===== config.mk =====
export PLATFORM = asap7
export DESIGN_NAME = bitslip_deser
export DESIGN_NICKNAME = d
export VERILOG_FILES = /design/src/rtl/bitslip_deser.sv
export SDC_FILE = /design/constraint.sdc
export NUM_CORES = 1
export LEC_CHECK = 0
export ABC_CLOCK_PERIOD_IN_PS = 205
export CAP_MARGIN = 20
export CORE_MARGIN = 1.5
export CORE_UTILIZATION = 56
export CORNER = TC
export CTS_CLUSTER_SIZE = 12
export DETAILED_ROUTE_END_ITERATION = 10
export DONT_BUFFER_PORTS = 1
export PLACE_DENSITY = 0.85
export SLEW_MARGIN = 20
export SYNTH_ARGS = -nofsm -noshare
export SYNTH_HDL_FRONTEND = slang
export SYNTH_SLANG_ARGS = --single-unit

===== constraint.sdc =====
# times in ps, capacitances in fF
create_clock -name fclk -period 205 [get_ports fclk]
set_input_delay 10.25 -clock fclk [delete_from_list [all_inputs] [get_ports fclk]]
set_output_delay 10.25 -clock fclk [all_outputs]
set_load 3 [all_outputs]

===== src/rtl/bitslip_deser.sv =====
// -----------------------------------------------------------------------------
// bitslip_deser
//
// Serial-to-parallel deserializer with bit-slip word alignment. One serial bit
// is shifted in on every fclk rising edge. A rising edge on bitslip holds the
// bit counter for one cycle, so every later word boundary lands one bit later
// in the serial stream. Paired with a bit-slip generator that pulses bitslip
// until its training pattern shows up on data_out.
//
// Parameters:
//   WIDTH      parallel word width, 2..16
//   MSB_FIRST  1: first received bit of a word lands in data_out[WIDTH-1]
//              0: first received bit of a word lands in data_out[0]
//
// Ports:
//   fclk        in   bit clock, one serial bit sampled per rising edge
//   rst         in   asynchronous reset, active-high
//   clr         in   synchronous clear of bit counter, slip counter and slip
//                    edge detector; overrides everything else in that cycle
//   ser_in      in   serial data bit
//   bitslip     in   slip request, one slip per rising edge
//   data_out    out  last completed parallel word, held between words
//   word_valid  out  one-cycle pulse in the cycle data_out updates
//   slip_cnt    out  slips taken, modulo WIDTH
//
// Output handshake: word_valid is a push-only strobe with no ready/back-pressure.
// data_out is valid in any cycle where word_valid is 1 and keeps that value
// until the next word_valid pulse; the consumer must take it in that window.
// -----------------------------------------------------------------------------
module bitslip_deser #(
  parameter int WIDTH     = 16,
  parameter bit MSB_FIRST = 1'b1
) (
  input  logic             fclk,
  input  logic             rst,
  input  logic             clr,
  input  logic             ser_in,
  input  logic             bitslip,
  output logic [WIDTH-1:0] data_out,
  output logic             word_valid,
  output logic [4:0]       slip_cnt
);

  localparam logic [4:0] LAST = 5'(WIDTH - 1);

  logic [WIDTH-1:0] sr_q, sr_d;
  logic [4:0]       bit_cnt_q, bit_cnt_d;
  logic [4:0]       slip_cnt_q, slip_cnt_d;
  logic             bitslip_q, bitslip_d;
  logic [WIDTH-1:0] data_out_q, data_out_d;
  logic             word_valid_q, word_valid_d;

  logic             slip;
  logic             at_last;

  // A slip edge arriving together with clr is thrown away.
  assign slip    = bitslip & ~bitslip_q & ~clr;
  assign at_last = (bit_cnt_q == LAST);

  // The shift register never stalls, not even on slip or clr cycles; a slip
  // only delays where the counter says the word ends.
  always_comb begin
    sr_d = sr_q;
    if (MSB_FIRST) begin
      sr_d = {sr_q[WIDTH-2:0], ser_in};
    end else begin
      sr_d = {ser_in, sr_q[WIDTH-1:1]};
    end
  end

  always_comb begin
    bitslip_d    = bitslip;
    bit_cnt_d    = bit_cnt_q;
    slip_cnt_d   = slip_cnt_q;
    word_valid_d = 1'b0;
    data_out_d   = data_out_q;
    if (clr) begin
      bitslip_d  = 1'b0;
      bit_cnt_d  = '0;
      slip_cnt_d = '0;
    end else if (slip) begin
      // Holding the counter here also suppresses an emit that would have
      // happened this cycle; the word then comes out next cycle, one bit newer.
      slip_cnt_d = (slip_cnt_q == LAST) ? 5'd0 : slip_cnt_q + 5'd1;
    end else begin
      bit_cnt_d = at_last ? 5'd0 : bit_cnt_q + 5'd1;
      if (at_last) begin
        word_valid_d = 1'b1;
        data_out_d   = sr_d;
      end
    end
  end

  always_ff @(posedge fclk or posedge rst) begin
    if (rst) begin
      sr_q         <= '0;
      bit_cnt_q    <= '0;
      slip_cnt_q   <= '0;
      bitslip_q    <= 1'b0;
      data_out_q   <= '0;
      word_valid_q <= 1'b0;
    end else begin
      sr_q         <= sr_d;
      bit_cnt_q    <= bit_cnt_d;
      slip_cnt_q   <= slip_cnt_d;
      bitslip_q    <= bitslip_d;
      data_out_q   <= data_out_d;
      word_valid_q <= word_valid_d;
    end
  end

  assign data_out   = data_out_q;
  assign word_valid = word_valid_q;
  assign slip_cnt   = slip_cnt_q;

endmodule

==> out/metrics.yaml, run 1 <==
status: "finished with violations"
violations: "negative setup slack"
fin_crit_sh_pct: 103
p_clk_share_pct: 38.1
die-area_um2: 97.6
synth_area_um2: 26.5
pre_cts_slack_ps: -11.1
cp_data_arrival_time_ps: 250
grt_pass1_vias: 1573
ios: 27
rr_endpoint: "data_out[1]$_DFFE_PP0P_"
total_power_mw: 0.365
synth_top_area_share_pct: 61.5
gp_congestion: 0.513
ys_top_cells_by_area: "DFFASRHQNx1 61%, OR5x1 7.5%, INVx1 6.8%"
clk_pin_slew_ps: 40
place.port_buffers: 0
crit-reg2reg-launch: "bitslip_q$_DFF_PP0_"
placeableCoreArea_um2: 46.3
drc: 0
initial_core_util_pct: 57.3
htreeDepth: 2
synth-main-ff-cell: "DFFASRHQNx1"
yosysTopAreaCell: "DFFASRHQNx1"
yosysSeqAreaShare_pct: 61.5
ant_nets: 0
wl_m3_um: 251
first_pass_iters: 3
fin_crit_ps: 211
pwr-share-seq_pct: 46.6
path_class: "reg -> reg"
hpwl_um: 301
crit_buf_inv: 0
p_per_area_mw_per_mm2: 10800
cts_buffer_depth: 2
dpl.cell_count: 254
critPathMaxFanout: 8
fmax_ghz: 4.74
final_cell_area_um2: 33.8
critPathCapture: "data_out[1]$_DFFE_PP0P_"
grt_overflow: 0
hp-class: "in -> reg"
drtIter0Drc: 26
finalHoldViolations: 0
m4_length_um: 82
rows: 25
final.setup_skew_ps: 6.33
grt_first_pass_wirelength_um: 762
cp.required_ps: 244
worst_pin_slew_ps: 189
via_per_inst: 6.27
startpoint_type: "register"
cts_root_buffer: "BUFx2"
cts_made_buffers: 5
fin_nets: 244
leakage_nw: 22.4
highest_layer: "M5"
r2r_setup_slack_ps: -6
cp.depth: 3
setup_violations: 18
syn_avg_cell_area_um2: 0.168
fin_ws_ps: -6.09
ir_worst_vdd_v: 0.00349
ys_ff_latch: 43
fin_hold_ws_ps: 3.13
syn_inst: 158
cp-startpoint: "bitslip_q$_DFF_PP0_"
yosys_warnings: 1
diodes: 0
synth_cell_type_count: 27
slowest_stage: "DFFASRHQNx1"
synth.most_common_cell: "DFFASRHQNx1"
finish.utilization_pct: 73.1
dr_total_vias: 1819
maxSlewViolCount: 0
routedWlPerCell_um: 1.76
synth-async-reset-ratio_pct: 100
grt_max_degree: 44
rsz0062_at_grt: "yes"
track_usage_pct: 6.17
wl_um: 511
cts_tree: "done"
cpLargestDelayFamily: "flip-flops"
maxCapViolCount: 0
cp_cell_sequence: "AOI21x1 -> AND5x2 -> OA21x2"
combPwrFrac_pct: 15.3
power.switching_mw: 0.115
area_delta_synth_final_pct: 27.6
cts_sinks: 43
fp.dieW_um: 9.88
drive_gt1_share_pct: 33.3
placed_cell_area_um2: 30.0
wl_m2_um: 162
stdcell_count: 290
timing.setup.tns_ps: -72.0
synth_common_cells: "43 x DFFASRHQNx1, 41 x INVx1, 17 x OA21x2, 17 x OR5x1, 5 x AND2x2"
die_h_um: 9.88
sw_frac_of_total_pct: 31.5
worstSkewPairLatency_ps: 56
worstSetupEndpointType: "register"
reg2reg_depth: 3
p_int_mw: 0.250
cp_slowest_stage_delay_ps: 76
max_slew_margin_pct: 40.9
[final cells by class]
type / instances / area [um^2]
Clock buffer: 8 / 0.787
Multi-Input combinational cell: 68 / 8.35
Fill cell: 216 / 12.5
Tap cell: 50 / 1.46
Tie cell: 43 / 1.88
Inverter: 42 / 1.90
Timing Repair Buffer: 36 / 3.15
Sequential cell: 43 / 16.3
[power by group through the flow]
stage                     combinational (mW)  clock [mW]  sequential, mW
after global placement                0.0372           0           0.177
after CTS                             0.0486       0.138           0.170
final                                 0.0559       0.139           0.170
after global routing                  0.0585       0.147           0.170
after floorplan                       0.0319           0           0.176
after detailed placement              0.0375           0           0.177
[cells by family (layout without fill, tap and decap cells)]
kind of cell / Yosys count / after routing / synth area share [%]
DFF: 43 / 43 / 61.5
other: 1 / 43 / 0.165
buffers and inverters: 49 / 86 / 10.1
and+or+nand+nor: 36 / 38 / 14.9
xor gates and xnor gates: 3 / 3 / 1.82
AOI/OAI and AO/OA: 26 / 27 / 11.5
[layer usage]
| metal | vias to the layer above | global-route usage, % |
|---|---|---|
| M1 | 647 | - |
| M2 | 1012 | 12.6 |
| M3 | 146 | 11.8 |
| M4 | 14 | 3.99 |
| M5 | 0 | 1.83 |
| M6 | 0 | 0 |
| M7 | - | 0 |
[registers in the layout (all words and copies together), names as in the netlist]
register	flops
sr_q	15
bit_cnt_q	5
slip_cnt	5
bitslip_q	1
data_out	16
word_valid	1
[worst min-delay path: stages]
cell and delay [ps]:
INVx1 11, AND5x2 33, OA21x2 24
[how the worst min path moves through the flow]
stage,from,endpoint,cells after the start
floorplan,ser_in,sr_q[0]$_DFF_PP0_,0
global placement,ser_in,sr_q[0]$_DFF_PP0_,0
detailed placement,ser_in,sr_q[0]$_DFF_PP0_,0
CTS,clr,bit_cnt_q[1]$_DFFE_PP0P_,1
global route,clr,data_out[5]$_DFFE_PP0P_,3
finish,clr,data_out[11]$_DFFE_PP0P_,3
[cell usage in the layout, fill, tap and decap left out, types with 2 or more instances in the layout]
cell          n
BUFx3        16
OR4x1         2
BUFx6f        4
AND2x2        5
AOI21x1       3
OR5x1        17
BUFx8         2
TIEHIx1      43
XNOR2x2       3
NOR2x1        3
AND5x2        3
DFFASRHQNx1  43
AND3x1        4
INVx1        40
AO211x2       2
BUFx2        22
OA21x2       17
[repair_timing]
action | 4_1_cts | 5_1_grt
setup buffers | 4 | 5
resized for setup | 4 | 3
hold buffers | 11 | 5
pin swaps | 18 | 8
endpoints found under the setup margin | 19 | 21
gates cloned | 2 | 1
hold endpoints to repair | 57 | 3
Note: power is estimated with default switching activity, not from simulation.
==> run 2, diff against run 1 <==
--- a/config.mk
+++ b/config.mk
@@ -7,7 +7,7 @@
 export LEC_CHECK = 0
 export ABC_CLOCK_PERIOD_IN_PS = 205
 export CAP_MARGIN = 20
-export CORE_MARGIN = 1.5
+export CORE_MARGIN = 3
 export CORE_UTILIZATION = 56
 export CORNER = TC
 export CTS_CLUSTER_SIZE = 12
==> out/metrics.yaml, run 2 (synthesized netlist as in run 1, its figures left out) <==
drtIter0Drc: 91  # was 26
fp.dieW_um: 12.9  # was 9.88 um
critPathMaxFanout: 8  # unchanged
diodes: 0  # unchanged
track_usage_pct: 4.09  # was 6.17%
maxSlewViolCount: 0  # unchanged
fin_crit_ps: 214  # was 211 ps
multi_input_area_um2: 8.18  # was 8.35 um^2
hp-class: "in -> reg"  # unchanged
violations: "negative hold slack, negative setup slack"  # was negative setup slack
slowest_stage: "DFFASRHQNx1"  # unchanged
cts_sinks: 43  # unchanged
cts_made_buffers: 5  # unchanged
routedWlPerCell_um: 1.99  # was 1.76 um
grt_overflow: 0  # unchanged
final_cell_area_um2: 33.2  # was 33.8 um^2
cp_slowest_stage_delay_ps: 80  # was 76 ps
gp_congestion: 0.507  # was 0.513
via_per_inst: 6.51  # was 6.27
rsz0062_at_grt: "yes"  # unchanged
final.setup_skew_ps: 5.85  # was 6.33 ps
rows: 24  # was 25
nFillCells: 201  # was 216
grt_pass1_vias: 1623  # was 1573
drive_gt1_share_pct: 32.2  # was 33.3%
cp_data_arrival_time_ps: 253  # was 250 ps
cts_buffer_depth: 2  # unchanged
cp.required_ps: 244  # about the same
mostFrequentLayoutCells: "43 x DFFASRHQNx1, 43 x TIEHIx1, 41 x INVx1, 21 x BUFx3, 20 x BUFx2"  # was 43 x DFFASRHQNx1, 43 x TIEHIx1, 40 x INVx1, 22 x BUFx2
finalHoldViolations: 2  # was 0
fin_nets: 244  # unchanged
cts_tree: "done"  # unchanged
cp.depth: 3  # unchanged
area_delta_synth_final_pct: 25.1  # was 27.6%
crit_buf_inv: 0  # unchanged
timing.setup.tns_ps: -127  # was -72.0 ps
ir_worst_vdd_v: 0.00238  # was 0.00349 V
largest_reg_flops: 16  # unchanged
wl_um: 572  # was 511 um
p_per_area_mw_per_mm2: 10000  # was 10800 mW/mm^2
total_power_mw: 0.333  # was 0.365 mW
ant_nets: 0  # unchanged
die_h_um: 12.9  # was 9.88 um
hpwl_um: 370  # was 301 um
worstSetupEndpointType: "register"  # unchanged
ios: 27  # unchanged
fin_ws_ps: -8.60  # was -6.09 ps
clk_pin_slew_ps: 35  # was 40 ps
place.port_buffers: 0  # unchanged
grt_first_pass_wirelength_um: 869  # was 762 um
die-area_um2: 166  # was 97.6 um^2
path_class: "reg -> reg"  # unchanged
cts_root_buffer: "BUFx2"  # unchanged
first_pass_iters: 3  # unchanged
setup_violations: 19  # was 18
startpoint_type: "register"  # unchanged
htreeDepth: 2  # unchanged
placed_cell_area_um2: 30.3  # was 30.0 um^2
grt_max_degree: 18  # was 44
cpLargestDelayFamily: "flip-flops"  # unchanged
cp_cell_sequence: "AOI21x1 -> AND5x2 -> OA21x2"  # unchanged
worstSkewPairLatency_ps: 55  # was 56 ps
pre_cts_slack_ps: -10.0  # was -11.1 ps
fin_hold_ws_ps: -54.9  # was 3.13 ps
fin_crit_sh_pct: 104  # was 103%
hold_depth: 1  # was 3
worst_pin_slew_ps: 64.3  # was 189 ps
initial_core_util_pct: 60.1  # was 57.3%
drc: 0  # unchanged
fmax_ghz: 4.68  # was 4.74 GHz
placeableCoreArea_um2: 44.1  # was 46.3 um^2
maxCapViolCount: 0  # unchanged
seqCellArea_um2: 16.3  # unchanged
reg2reg_depth: 3  # unchanged
max_slew_margin_pct: 79.9  # was 40.9%
dr_total_vias: 1869  # was 1819
leakage_nw: 21.3  # was 22.4 nW
status: "finished with violations"  # unchanged
-- run 2: timing repair --
item	4_1_cts	5_1_grt
cloned	2	1
endpoints found under the hold margin	25	6
pin swaps	19	3
setup buffers	3	4
hold buffers	13	1
gates resized for setup	1	1
setup endpoints to repair	19	23
-- run 2: worst reg2reg max path, stage delays in order (launching register included) --
cell	delay, ps
DFFASRHQNx1	80
AOI21x1	37
AND5x2	53
OA21x2	30
-- run 2: cell type report --
class / count / share of cell area (%)
Sequential cell: 43 / 49.2
Clock buffer: 6 / 1.32
Timing Repair Buffer: 36 / 9.06
Tie cell: 43 / 5.67
Clock inverter: 1 / 0.220
Tap cell: 48 / 4.22
Inverter: 42 / 5.67
Multi-Input combinational cell: 68 / 24.7
-- run 2: metrics by stage --
stage	cells	util (%)
after global placement	256	68.8
after detailed placement	256	68.8
after floorplan	200	-
after global routing	287	75.2
after CTS	281	73.8
final	287	75.2
-- run 2: worst paths after layout --
kind / startpoint / to / slack (ps)
max: bit_cnt_q[0]$_DFFE_PP0P_ / data_out[7]$_DFFE_PP0P_ / -9
min: clr / bit_cnt_q[1]$_DFFE_PP0P_ / -55
max reg2reg: bit_cnt_q[0]$_DFFE_PP0P_ / data_out[7]$_DFFE_PP0P_ / -9
min reg2reg: sr_q[13]$_DFF_PP0_ / sr_q[14]$_DFF_PP0_ / 45
max in group asynchronous: rst / bit_cnt_q[1]$_DFFE_PP0P_ / 158
min in group asynchronous: rst / sr_q[7]$_DFF_PP0_ / 12
-- run 2: routing by layer --
layer / up-vias / wire (um) / global-route usage [%]
M2: 1014 / 166 / 8.38
M7: - / 0 / 0
M6: 0 / 0 / 0
M4: 23 / 104 / 2.50
M3: 186 / 285 / 7.95
M1: 646 / - / -
M5: 0 / 14 / 1.12
-- run 2: power by group --
part	switching [mW]	internal, mW
Combinational	0.0319	0.0225
Clock	0.0760	0.0318
Sequential	0.00568	0.165
